===== config.mk =====
export PLATFORM = ihp-sg13g2
export DESIGN_NAME = kd_poly_loader
export DESIGN_NICKNAME = d
export VERILOG_FILES = /design/src/rtl/kd_pkg.sv /design/src/rtl/kd_cond_sub.sv /design/src/rtl/kd_poly_loader.sv
export SDC_FILE = /design/constraint.sdc
export NUM_CORES = 1
export LEC_CHECK = 0
export ABC_AREA = 1
export BUFFER_PORTS_ARGS = -buffer_cell sg13g2_buf_2
export CAP_MARGIN = 10
export CORE_ASPECT_RATIO = 0.5
export CORE_MARGIN = 20
export CORE_UTILIZATION = 58
export DETAILED_ROUTE_END_ITERATION = 6
export PLACE_DENSITY_LB_ADDON = 0.1
export RECOVER_POWER = 25
export SLEW_MARGIN = 20
export SYNTH_ARGS = -nofsm -noshare
export SYNTH_HDL_FRONTEND = slang
export SYNTH_SLANG_ARGS = --single-unit

===== constraint.sdc =====
create_clock -name clk -period 2.3 [get_ports clk]
set_input_delay 0.345 -clock clk [delete_from_list [all_inputs] [get_ports clk]]
set_output_delay 0.345 -clock clk [all_outputs]
set_load 0.01 [all_outputs]

===== src/rtl/kd_pkg.sv =====
// -----------------------------------------------------------------------------
// kd_pkg
// Shared definitions for the Kyber/Dilithium polynomial loader:
//   - modulus constants for both schemes
//   - scheme/mode enum and per-mode word counts
//   - loader FSM state enum
//   - small helpers used by the loader datapath
// No ports (package).
// -----------------------------------------------------------------------------
package kd_pkg;

  localparam int unsigned KYBER_Q     = 3329;
  localparam int unsigned DILITHIUM_Q = 8380417;

  typedef enum logic {
    KYBER     = 1'b0,
    DILITHIUM = 1'b1
  } kd_mode_e;

  // Words per polynomial load: Kyber packs two coefficients per word.
  localparam logic [8:0] KYBER_WORDS     = 9'd128;
  localparam logic [8:0] DILITHIUM_WORDS = 9'd256;

  typedef enum logic [2:0] {
    ST_IDLE  = 3'd0,
    ST_LOAD  = 3'd1,
    ST_FLUSH = 3'd2,
    ST_START = 3'd3,
    ST_WAIT  = 3'd4
  } kd_state_e;

  function automatic logic [8:0] words_for(input kd_mode_e mode);
    return (mode == DILITHIUM) ? DILITHIUM_WORDS : KYBER_WORDS;
  endfunction

  function automatic logic [3:0] bank_onehot(input logic [1:0] idx);
    return 4'b0001 << idx;
  endfunction

endpackage


===== src/rtl/kd_cond_sub.sv =====
// -----------------------------------------------------------------------------
// kd_cond_sub
// Combinational, mode-aware conditional subtractor. One subtraction per
// coefficient is exact for the input ranges involved (12-bit Kyber halves,
// 23-bit Dilithium coefficient), so no iteration is needed.
//
// Ports:
//   i_kd_mode  in   mode select (KYBER: two 12-bit halves, DILITHIUM: [22:0])
//   i_word     in   raw input word
//   o_word     out  reduced word (Dilithium bit [23] forced to 0)
//   o_reduced  out  1 if any coefficient in the word was >= q
// -----------------------------------------------------------------------------
module kd_cond_sub
  import kd_pkg::*;
#(
  parameter int unsigned DATA_W = 24,
  parameter int unsigned KQ     = KYBER_Q,
  parameter int unsigned DQ     = DILITHIUM_Q
) (
  input  kd_mode_e           i_kd_mode,
  input  logic [DATA_W-1:0]  i_word,
  output logic [DATA_W-1:0]  o_word,
  output logic               o_reduced
);

  localparam logic [11:0] W_KQ = 12'(KQ);
  localparam logic [22:0] W_DQ = 23'(DQ);

  logic [11:0] w_lo;
  logic [11:0] w_hi;
  logic [22:0] w_dl;
  logic        w_lo_ge;
  logic        w_hi_ge;
  logic        w_dl_ge;
  logic [11:0] w_lo_red;
  logic [11:0] w_hi_red;
  logic [22:0] w_dl_red;

  assign w_lo = i_word[11:0];
  assign w_hi = i_word[23:12];
  assign w_dl = i_word[22:0];   // bit [23] is not part of a Dilithium coefficient

  assign w_lo_ge = (w_lo >= W_KQ);
  assign w_hi_ge = (w_hi >= W_KQ);
  assign w_dl_ge = (w_dl >= W_DQ);

  assign w_lo_red = w_lo_ge ? (w_lo - W_KQ) : w_lo;
  assign w_hi_red = w_hi_ge ? (w_hi - W_KQ) : w_hi;
  assign w_dl_red = w_dl_ge ? (w_dl - W_DQ) : w_dl;

  always_comb begin
    o_word    = '0;
    o_reduced = 1'b0;
    if (i_kd_mode == KYBER) begin
      o_word[11:0]  = w_lo_red;
      o_word[23:12] = w_hi_red;
      o_reduced     = w_lo_ge | w_hi_ge;
    end else begin
      o_word[22:0]  = w_dl_red;
      o_reduced     = w_dl_ge;
    end
  end

endmodule


===== src/rtl/kd_poly_loader.sv =====
// -----------------------------------------------------------------------------
// kd_poly_loader
// Streams a polynomial into the NTT core's four coefficient banks, reducing
// each coefficient into [0, q), then pulses the core's start and waits for
// its completion before accepting another load.
//
// Ports:
//   clk          in   clock, all state on rising edge
//   rst          in   asynchronous active-low reset
//   cfg_start    in   begin a load (only honoured in IDLE)
//   cfg_kd_mode  in   0 = Kyber, 1 = Dilithium; sampled with cfg_start
//   s_valid      in   input word valid
//   s_ready      out  loader accepts a word this cycle
//   s_data       in   input word
//   bank_we      out  one-hot bank write enable (registered)
//   bank_addr    out  write address within the selected bank (registered)
//   bank_wdata   out  reduced word (registered)
//   ntt_start    out  one-cycle start pulse to the core
//   ntt_kd_mode  out  mode latched at cfg_start
//   ntt_done     in   completion pulse from the core (only honoured in WAIT)
//   busy         out  high outside IDLE
//   reduced_flag out  sticky: some coefficient of this load needed reduction
//
// state    | meaning
// ---------+-----------------------------------------------------------
// ST_IDLE  | waiting for cfg_start
// ST_LOAD  | accepting words, writing word k to bank k[1:0], addr k>>2
// ST_FLUSH | last registered write is on the bank port
// ST_START | ntt_start asserted for this single cycle
// ST_WAIT  | core running; leave on ntt_done
// -----------------------------------------------------------------------------
module kd_poly_loader
  import kd_pkg::*;
#(
  parameter int unsigned DATA_W = 24,
  parameter int unsigned ADDR_W = 7,
  parameter int unsigned KQ     = KYBER_Q,
  parameter int unsigned DQ     = DILITHIUM_Q
) (
  input  logic              clk,
  input  logic              rst,
  input  logic              cfg_start,
  input  logic              cfg_kd_mode,
  input  logic              s_valid,
  output logic              s_ready,
  input  logic [DATA_W-1:0] s_data,
  output logic [3:0]        bank_we,
  output logic [ADDR_W-1:0] bank_addr,
  output logic [DATA_W-1:0] bank_wdata,
  output logic              ntt_start,
  output logic              ntt_kd_mode,
  input  logic              ntt_done,
  output logic              busy,
  output logic              reduced_flag
);

  kd_state_e         r_state;
  kd_state_e         w_next;
  kd_mode_e          r_mode;
  logic [7:0]        r_cnt;
  logic              r_red;
  logic [3:0]        r_we;
  logic [ADDR_W-1:0] r_addr;
  logic [DATA_W-1:0] r_wdata;

  logic              w_cfg_go;
  logic              w_accept;
  logic              w_last;
  logic [DATA_W-1:0] w_sub_word;
  logic              w_sub_red;

  kd_cond_sub #(
    .DATA_W (DATA_W),
    .KQ     (KQ),
    .DQ     (DQ)
  ) u_cond_sub (
    .i_kd_mode (r_mode),
    .i_word    (s_data),
    .o_word    (w_sub_word),
    .o_reduced (w_sub_red)
  );

  assign w_cfg_go = (r_state == ST_IDLE) & cfg_start;
  assign w_accept = (r_state == ST_LOAD) & s_valid;
  assign w_last   = ({1'b0, r_cnt} == (words_for(r_mode) - 9'd1));

  always_ff @(posedge clk or negedge rst) begin
    if (!rst) begin
      r_state <= ST_IDLE;
      r_mode  <= KYBER;
      r_cnt   <= 8'd0;
      r_red   <= 1'b0;
    end else begin
      r_state <= w_next;
      if (w_cfg_go) begin
        r_mode <= kd_mode_e'(cfg_kd_mode);
        r_cnt  <= 8'd0;
        r_red  <= 1'b0;
      end else if (w_accept) begin
        r_cnt <= r_cnt + 8'd1;
        if (w_sub_red) begin
          r_red <= 1'b1;
        end
      end
    end
  end

  // Bank write port: one registered stage after acceptance. Address and data
  // hold between writes; only the enable returns to zero.
  always_ff @(posedge clk or negedge rst) begin
    if (!rst) begin
      r_we    <= 4'b0000;
      r_addr  <= '0;
      r_wdata <= '0;
    end else begin
      r_we <= w_accept ? bank_onehot(r_cnt[1:0]) : 4'b0000;
      if (w_accept) begin
        r_addr  <= ADDR_W'(r_cnt[7:2]);
        r_wdata <= w_sub_word;
      end
    end
  end

  always_comb begin
    w_next    = r_state;
    s_ready   = 1'b0;
    ntt_start = 1'b0;
    busy      = 1'b1;
    case (r_state)
      ST_IDLE: begin
        busy = 1'b0;
        if (cfg_start) begin
          w_next = ST_LOAD;
        end
      end
      ST_LOAD: begin
        s_ready = 1'b1;
        if (w_accept && w_last) begin
          w_next = ST_FLUSH;
        end
      end
      ST_FLUSH: begin
        w_next = ST_START;
      end
      ST_START: begin
        ntt_start = 1'b1;
        w_next    = ST_WAIT;
      end
      ST_WAIT: begin
        // A coincident cfg_start is dropped: IDLE only sees it next cycle.
        if (ntt_done) begin
          w_next = ST_IDLE;
        end
      end
      default: begin
        w_next = ST_IDLE;
      end
    endcase
  end

  assign bank_we      = r_we;
  assign bank_addr    = r_addr;
  assign bank_wdata   = r_wdata;
  assign ntt_kd_mode  = r_mode;
  assign reduced_flag = r_red;

endmodule


# Yosys cells after proc, flatten, opt, wreduce, memory -nomap -nowiden
# Cells that the tools add are included.
# op_classes
addsub	5
n_lt_le_gt_ge	3
n_eq_ne	8
n_shift	1
n_mux	20
bitwise_logic	3
reduce_logical	6
# op_table
cell	n
23-bit 2-to-1 mux	2
12-bit >= comparator (second input constant)	2
12-bit 2-to-1 mux	2
12-bit subtractor (second input constant)	2
23-bit >= comparator (second input constant)	1
23-bit subtractor (second input constant)	1
8-bit 2-to-1 mux	2
3-bit one-hot mux with 5 select lines	1
8-bit by 9-bit == test with 1-bit output	1
3-bit 2-to-1 mux	3
9-bit 2-to-1 mux	1
9-bit by 1-bit subtractor with 9-bit output (second input constant)	1
8-bit by 1-bit adder with 8-bit output (second input constant)	1
1-bit 2-to-1 mux	8
3-bit by 2-bit == test with 1-bit output (second input constant)	2
4-bit 2-to-1 mux	1
2-bit inequality test (second input constant)	2
2-bit nonzero test	2
1-bit by 2-bit left shift with 4-bit output (first input constant)	1
3-bit by 1-bit == test with 1-bit output (second input constant)	1
3-bit == test (second input constant)	1
3-bit logical NOT	1
3-bit AND reduction	1
1-bit bitwise AND	2
4 further kinds	4
# totals
regBits	47
input_bits	30
out_inout_bits	40
wordCells	53

# Depth between registers and ports, before layout
# Gate-level depths: netlist of run 1.
# depth
word_depth	6
mapped_depth	12
depth_no_buf	11

# Cells and area by module
# From an unflattened synthesis of run 1, not the netlist that was laid out.
# hier_totals
cells_unflattened	304
area_unflattened_um2	4802.7
# modules_own_cells
mod	n_inst	cells_per_inst	area_per_inst_um2	seq_area_each_um2
kd_poly_loader	1	161	3661.5	2302.5
kd_cond_sub	1	143	1141.3	0.0

# Worst setup path before layout of run 1
# No wires, ideal clock.
# synth_timing
kind	input -> register
startpoint	input port s_data[0]
endpoint	register r_wdata[5] (netlist: bank_wdata[5])
setup_time_ns	0.119
arrival_time_ns	1.302
t_required_ns	2.181
slack_ns	0.879
stages	11
n_path_buf	1
path_cell_list	nor2_2 > nand2_2 > nor2_2 > nand3_1 > nand2_2 > nand2_2 > buf_4 > nand3_1 > nand2_1 > nor2_1 > nor2_1
# synth_between
elab_chain_len	3
elab_cells_between_ends	7
cone_classes	add/sub: 2; order compare: 2; mux: 3
# synth_lines
element	line_no	text
start, declared	kd_poly_loader.sv:46	input logic [DATA_W-1:0] s_data,
23-bit subtractor, or another cell as far along	kd_cond_sub.sv:49	assign w_dl_red = w_dl_ge ? (w_dl - W_DQ) : w_dl;
23-bit 2-to-1 mux / 12-bit 2-to-1 mux (equally long branches)	kd_cond_sub.sv:49, kd_cond_sub.sv:47	
23-bit 2-to-1 mux *	kd_cond_sub.sv:54	if (i_kd_mode == KYBER) begin
end signal, assigned	kd_poly_loader.sv:119	r_wdata <= w_sub_word;
end, declared	kd_poly_loader.sv:64	logic [DATA_W-1:0] r_wdata;
# Mark *: on every way between the ends. The rest lies on a longest branch, timed or not.
# A chain may end at the register's enable or synchronous reset.

# Final worst setup path of run 1
# layout_timing
startpoint	input port s_data[0]
endpoint	register r_wdata[4] (netlist: bank_wdata[4])
# The elaborated chain is that of the path after synthesis.

==> results of run 1 <==
==> cells in the mapped netlist (all sizes together), types with 3 or more instances <==
master / n
a21o: 4
a21oi: 27
a22oi: 7
and2: 3
buf: 12
dfrbpq: 47
inv: 47
nand2: 74
nand3: 16
nor2: 55
nor2b: 8
nor3: 25
o21ai: 17
==> state kept, by name, indices dropped and copies added (netlist names) <==
| signal | count |
|---|---|
| bank_addr | 6 |
| reduced_flag | 1 |
| bank_we | 4 |
| ntt_kd_mode | 1 |
| r_cnt | 8 |
| bank_wdata | 24 |
| r_state | 3 |
==> per-stage QoR <==
| step | total power [mW] | instances | setup slack [ns] | utilization |
|---|---|---|---|---|
| after global placement | 2.10 | 422 | 0.570 | 0.697 |
| final | 2.41 | 432 | 0.702 | 0.714 |
| after global routing | 2.54 | 432 | 0.524 | 0.714 |
| after CTS | 2.44 | 432 | 0.728 | 0.715 |
| after detailed placement | 2.11 | 422 | 0.508 | 0.697 |
| after floorplan | 1.83 | 347 | 0.879 | - |
==> cell type report <==
class,instances,share of cell area
clock inverter,1,0.000994
sequential,47,0.421
inverter,47,0.0467
tie,1,0.00133
timing repair buffer,87,0.138
clock buffer,9,0.0239
multi-input combinational,240,0.369
==> metal layers <==
layer / wire (um) / up-vias / track usage / part of all wire
Metal1: - / 1315 / - / -
Metal2: 4970 / 1083 / 0.202 / 0.52
Metal3: 4300 / 52 / 0.126 / 0.45
Metal4: 319 / 3 / 0 / 0.033
Metal5: 8 / - / 0 / 0.00083
==> worst register-to-register path, delay by kind of cell (launching register included) <==
kind | cells | stage delay [ns]
buf+inv | 1 | 0.09
flops | 1 | 0.20
compound gates | 1 | 0.10
simple gates | 9 | 1.03
==> how the worst max path moves through the flow <==
stage               start       endpoint  slack [ns]
6_report        s_data[0]  bank_wdata[4]        0.70
3_5_place_dp    s_data[0]  bank_wdata[4]        0.51
2_1_floorplan   s_data[0]  bank_wdata[5]        0.88
5_1_grt        r_state[2]     r_state[2]        0.52
3_3_place_gp    s_data[0]  bank_wdata[4]        0.57
4_1_cts        r_state[2]     r_state[2]        0.73
==> cell families (layout without fill, tap and decap cells) <==
logic type	count (synthesis)	count (layout)	synth area share
buf+inv	59	144	0.0759
compound gates	55	55	0.112
simple gates	183	183	0.312
flops	47	47	0.492
other cells	1	1	0.00155
xor+xnor	1	1	0.00310
mux	1	1	0.00387
==> report_power, final <==
group | switching [mW] | internal, mW | total [mW]
Combinational | 0.341 | 0.246 | 0.587
Clock | 0.176 | 0.145 | 0.321
Sequential | 0.0839 | 1.42 | 1.50
Total | 0.601 | 1.81 | 2.41
==> results.md, run 1 <==
* RSZ-0062 raised after global routing: false
* Post-synth top area share at 0.492
* Post-route DRC at 0
* Area delta synth->final at 16.8%
* Syn Inst Count at 347
* Status: completed
* Max FO, Critical Path at 8
* Setup TNS at 0 ns
* Hold Path Origin: cfg_kd_mode
* Worst setup path class: in2reg
* Leakage power at 164 nW
* Period utilization at 0.695
* Final ANT Viol Nets at 0
* N_taps at 0
* Via density at 5.68
* Cells resized by post-CTS repair at 0
* Commonest non-fill, non-tap cell in the layout: nand2_1
* Reg area at 2300 sq um
* First-pass GRT wire length at 15800 um
* Final Wtd Congestion at 0.518
* Die area at 17300 sq um
* Vias in the first global route at 2584
* Cells along the critical path: buf_2 -> nor2_2 -> nand2_2 -> nor2_2 -> nand3_1 -> nand2_2 -> nand2_2 -> buf_1 -> nand2_1 -> nand2_1 -> nand2_1 -> nand2_1 -> nand2_1
* Setup Fix Bufs, Post-CTS at 0
* Largest net degree at the start of global routing at 9
* Maximum vdd drop at 5.97 mV
* Worst-Margin Slew at 0.305 ns
* Total grt overflow at 0
* Placed Area at 5340 sq um
* Initial antenna violation count at 0
* I/O Buffers at 68
* Clk buf depth at 2
* #FFs+latches synth at 47
* Setup violations, final at 0
* Final HPWL DP at 7760 um
* Hold crit path type: in2reg
* Final Cell Area at 5470 sq um
* Maximum single-stage delay on the critical path at 0.26 ns
* CTS Hold Buffers Added at 0
* CTS tree: built
* Drt pass-1 iters at 4
* Post-Syn Area at 4680 sq um
* Critical path depth at 13
* Post-layout net count at 463
* Die height at 104 um
* Later-pin clock latency in the skew report at 0.24 ns
* Top_reg_cell synth: dfrbpq_1
* Final min period at 1.60 ns
* Starting density of the core at 0.611
* Final Max Slew Viols at 0
* Critical path arrival at 1.71 ns
* Clk sink count at 47
* CP top delay family: simple AND/OR/NAND/NOR gates
* Antenna diode count at 0
* DR WL/cell at 22.2 um
* Reg-to-Reg End: r_state[0]
* Hold_ws at 0.282 ns
* Area of the multi-input gates at 2020 sq um
* Detailed Route WL at 9600 um
* Vias at 2453
* FILL cells at 390
* Top cells by area, synth: dfrbpq_1 49%, nand2_1 11%, nor2_1 8.1%
* Pwr Density at 440 nW/um^2
* Hold EP: ntt_kd_mode
* Worst Hold Depth at 3
* Chip Width at 167 um
* CTS H-Tree Depth at 3
* Synthesized area per cell at 13.5 sq um
* CTS Buf Count at 9
* Root buffer cell: buf_4
* Endpoints failing hold at 0
* Clk_skew at 0.00835 ns
* Crit. End Element: flip-flop
* Yosys warnings at 1
* Post-synth top area cell: dfrbpq_1
* Critical-path top delay cell: nand3_1
* Core box area at 7660 sq um
* IO Pins at 70
* R2R depth at 11
* Crit Reg-Reg Startpoint: r_state[2]
* Seq/Total Area, Yosys at 0.492
* Post-synthesis cell type count at 23
* Worst-path clk slew at 0.04 ns
* CP bufs+invs at 2
* Max-fanout violation count at 0
* Worst endpoint required time at 2.42 ns
* Fmax at 0.626 GHz
* Fraction of layout cells with a size suffix above 1 at 0.194
* Syn_nets at 377
* MaxCap Viol Count at 0
* Startpoint type of the worst setup path: primary input
* Crit path top cell by count: nand2_1
* Flop2flop setup slack at 0.74 ns
* Commonest non-fill, non-tap cells in the layout: 70 x nand2_1, 67 x buf_2, 52 x nor2_1, 48 x inv_1, 47 x dfrbpq_1
* Initial detailed-routing violation count at 168
* Max-Slew Margin vs Limit at 0.879
* FP Rows at 16
* GRT Total Usage at 0.0796
Power figures use the tool's default switching activity.
==> run 2: changes to the inputs <==
- CORE_UTILIZATION: 58 -> 54
- clock period: 2.3 -> 1.64 ns (I/O delays scaled with it)
==> results.md, run 2 (synthesis gave the netlist of run 1 again) <==
* Sequential group share of total power at 0.621 (-0.002)
* Final HPWL DP at 7910 um (+1.9%)
* Hold Path Origin: cfg_kd_mode
* Die height at 106 um (+2.2%)
* Setup TNS at 0 ns (unchanged)
* Fmax at 0.685 GHz
* CTS Buf Count at 9 (unchanged)
* Metal3 wire len at 4380 um (+1.7%)
* Crit. End Element: flip-flop
* MaxCap Viol Count at 0 (unchanged)
* Initial detailed-routing violation count at 149 (-11%)
* Commonest non-fill, non-tap cells in the layout: 70 x nand2_1, 67 x buf_2, 52 x nor2_1, 48 x inv_1, 47 x dfrbpq_1
* Final Wtd Congestion at 0.470 (-9.1%)
* Area of the multi-input gates at 2020 sq um (unchanged)
* Setup violations, final at 0 (unchanged)
* CTS Hold Buffers Added at 0 (unchanged)
* Detailed Route WL at 9750 um (+1.5%)
* Fraction of layout cells with a size suffix above 1 at 0.195 (+0.000510)
* FILL cells at 402 (+3.1%)
* Initial antenna violation count at 0 (unchanged)
* Worst endpoint required time at 1.73 ns (-0.69 ns)
* Hold_ws at 0.184 ns (-0.0976 ns)
* Post-layout net count at 467 (+0.86%)
* FP Rows at 16 (unchanged)
* Clk network pwr share at 0.133 (about the same)
* Starting density of the core at 0.589 (-0.0223)
* Metal4 wire length at 316 um (-0.94%)
* Pwr Density at 617 nW/um^2 (+40%)
* Drt pass-1 iters at 4 (unchanged)
* Cells resized by post-CTS repair at 0 (unchanged)
* Worst-Margin Slew at 0.303 ns (-0.00151 ns)
* Clk sink count at 47 (unchanged)
* Final ANT Viol Nets at 0 (unchanged)
* Startpoint type of the worst setup path: flip-flop
* Utilization after layout at 0.693 (-0.0215)
* Commonest non-fill, non-tap cell in the layout: nand2_1
* RSZ-0062 raised after global routing: false
* Post-route DRC at 0 (unchanged)
* Vias in the first global route at 2619 (+1.4%)
* Leakage power at 181 nW (+11%)
* Antenna diode count at 0 (unchanged)
* Final Cell Area at 5510 sq um (+0.66%)
* Period utilization at 0.891
* Root buffer cell: buf_4
* Number of flip-flops in the largest register at 24 (unchanged)
* Max-Slew Margin vs Limit at 0.879 (about the same)
* Endpoints failing hold at 0 (unchanged)
* DR WL/cell at 22.4 um (+0.59%)
* Wl on Metal2 at 5020 um (+1.1%)
* I/O Buffers at 68 (unchanged)
* Crit Reg-Reg Startpoint: r_state[2]
* Via density at 5.81 (+2.3%)
* First-pass GRT wire length at 16000 um (+1.0%)
* Final Max Slew Viols at 0 (unchanged)
* Clk buf depth at 2 (unchanged)
* Switching Share at 0.251 (+0.00144)
* CTS tree: built
* Clk_skew at 0.00672 ns (-0.00163 ns)
* GRT Total Usage at 0.0768 (-0.00280)
* Worst setup path class: reg2reg
* Chip Width at 172 um (+2.8%)
* Setup Fix Bufs, Post-CTS at 0 (unchanged)
* CTS H-Tree Depth at 3 (unchanged)
* Maximum vdd drop at 5.67 mV (-5.1%)
* Max-fanout violation count at 0 (unchanged)
* Max FO, Critical Path at 8 (unchanged)
* Core box area at 7950 sq um (+3.8%)
* Final min period at 1.46 ns
* Critical path arrival at 1.56 ns (-0.15 ns)
* Total grt overflow at 0 (unchanged)
* Hold crit path type: in2reg
* Worst-path clk slew at 0.05 ns (about the same)
* IO Pins at 70 (unchanged)
* Later-pin clock latency in the skew report at 0.22 ns (-0.02 ns)
* P_sw at 0.852 mW (+42%)
* P_int at 2.55 mW (+41%)
* Area delta synth->final at 17.6%
* Status: completed
* Placed Area at 5380 sq um (+0.71%)
* Vias at 2533 (+3.3%)
* Reg area at 2300 sq um (unchanged)
* Die area at 18200 sq um (+5.1%)
* N_taps at 0 (unchanged)
* Post-route total power at 3.40 mW (+41%)
* Largest net degree at the start of global routing at 9 (unchanged)
* Crit. Startpoint: r_state[2]
* Comb power frac at 0.246 (+0.002)
## run 2: cell count changes in the layout (fill, tap and decap cells not counted)
cell and delta:
buf_4 +1, buf_1 +3
## run 2: final cells by class
type,count,share of cell area
inverters,47,0.0464
tie cells,1,0.00132
clock buffers,9,0.0237
flip-flops and latches,47,0.418
repair buffers,91,0.143
clock inverters,1,0.000988
multi-input cells,240,0.366
## run 2: routing by layer
metal | vias up | part of all wire | track usage
Metal5 | - | 0.0027 | 0
Metal4 | 2 | 0.032 | 0.000516
Metal1 | 1320 | - | -
Metal3 | 57 | 0.45 | 0.125
Metal2 | 1154 | 0.52 | 0.189
## run 2: final timing paths
check,to,slack (ns),depth (start not counted)
setup / recovery,bank_wdata[16],0.18,9
hold / removal,ntt_kd_mode,0.18,3
setup reg to reg,bank_wdata[16],0.18,9
hold reg to reg,bank_wdata[21],0.30,2
max in group asynchronous,bank_wdata[22],0.71,3
min in group asynchronous,bank_wdata[5],0.36,1
## run 2: through the flow
| step | std cells | setup WS, ns |
|---|---|---|
| final | 436 | 0.179 |
| after CTS | 436 | 0.166 |
| after global placement | 426 | 0.154 |
| after detailed placement | 426 | 0.107 |
| after global routing | 436 | 0.0145 |
| after floorplan | 347 | 0.318 |
## run 2: power by group through the flow
stage	logic (mW)	registers, mW	clock network [mW]
6_report	0.835	2.11	0.453
5_1_grt	0.945	2.13	0.516
4_1_cts	0.852	2.11	0.471
3_5_place_dp	0.843	2.13	0
3_3_place_gp	0.825	2.12	0
2_1_floorplan	0.400	2.16	0
## run 2: worst max-delay path: stages, from the launching register on
cell and delay (ns):
dfrbpq_1 0.20, inv_1 0.08, nand2_2 0.07, nor3_1 0.17
buf_1 0.20, buf_1 0.19, buf_1 0.12, buf_1 0.15
nor2_1 0.06, a21oi_1 0.07
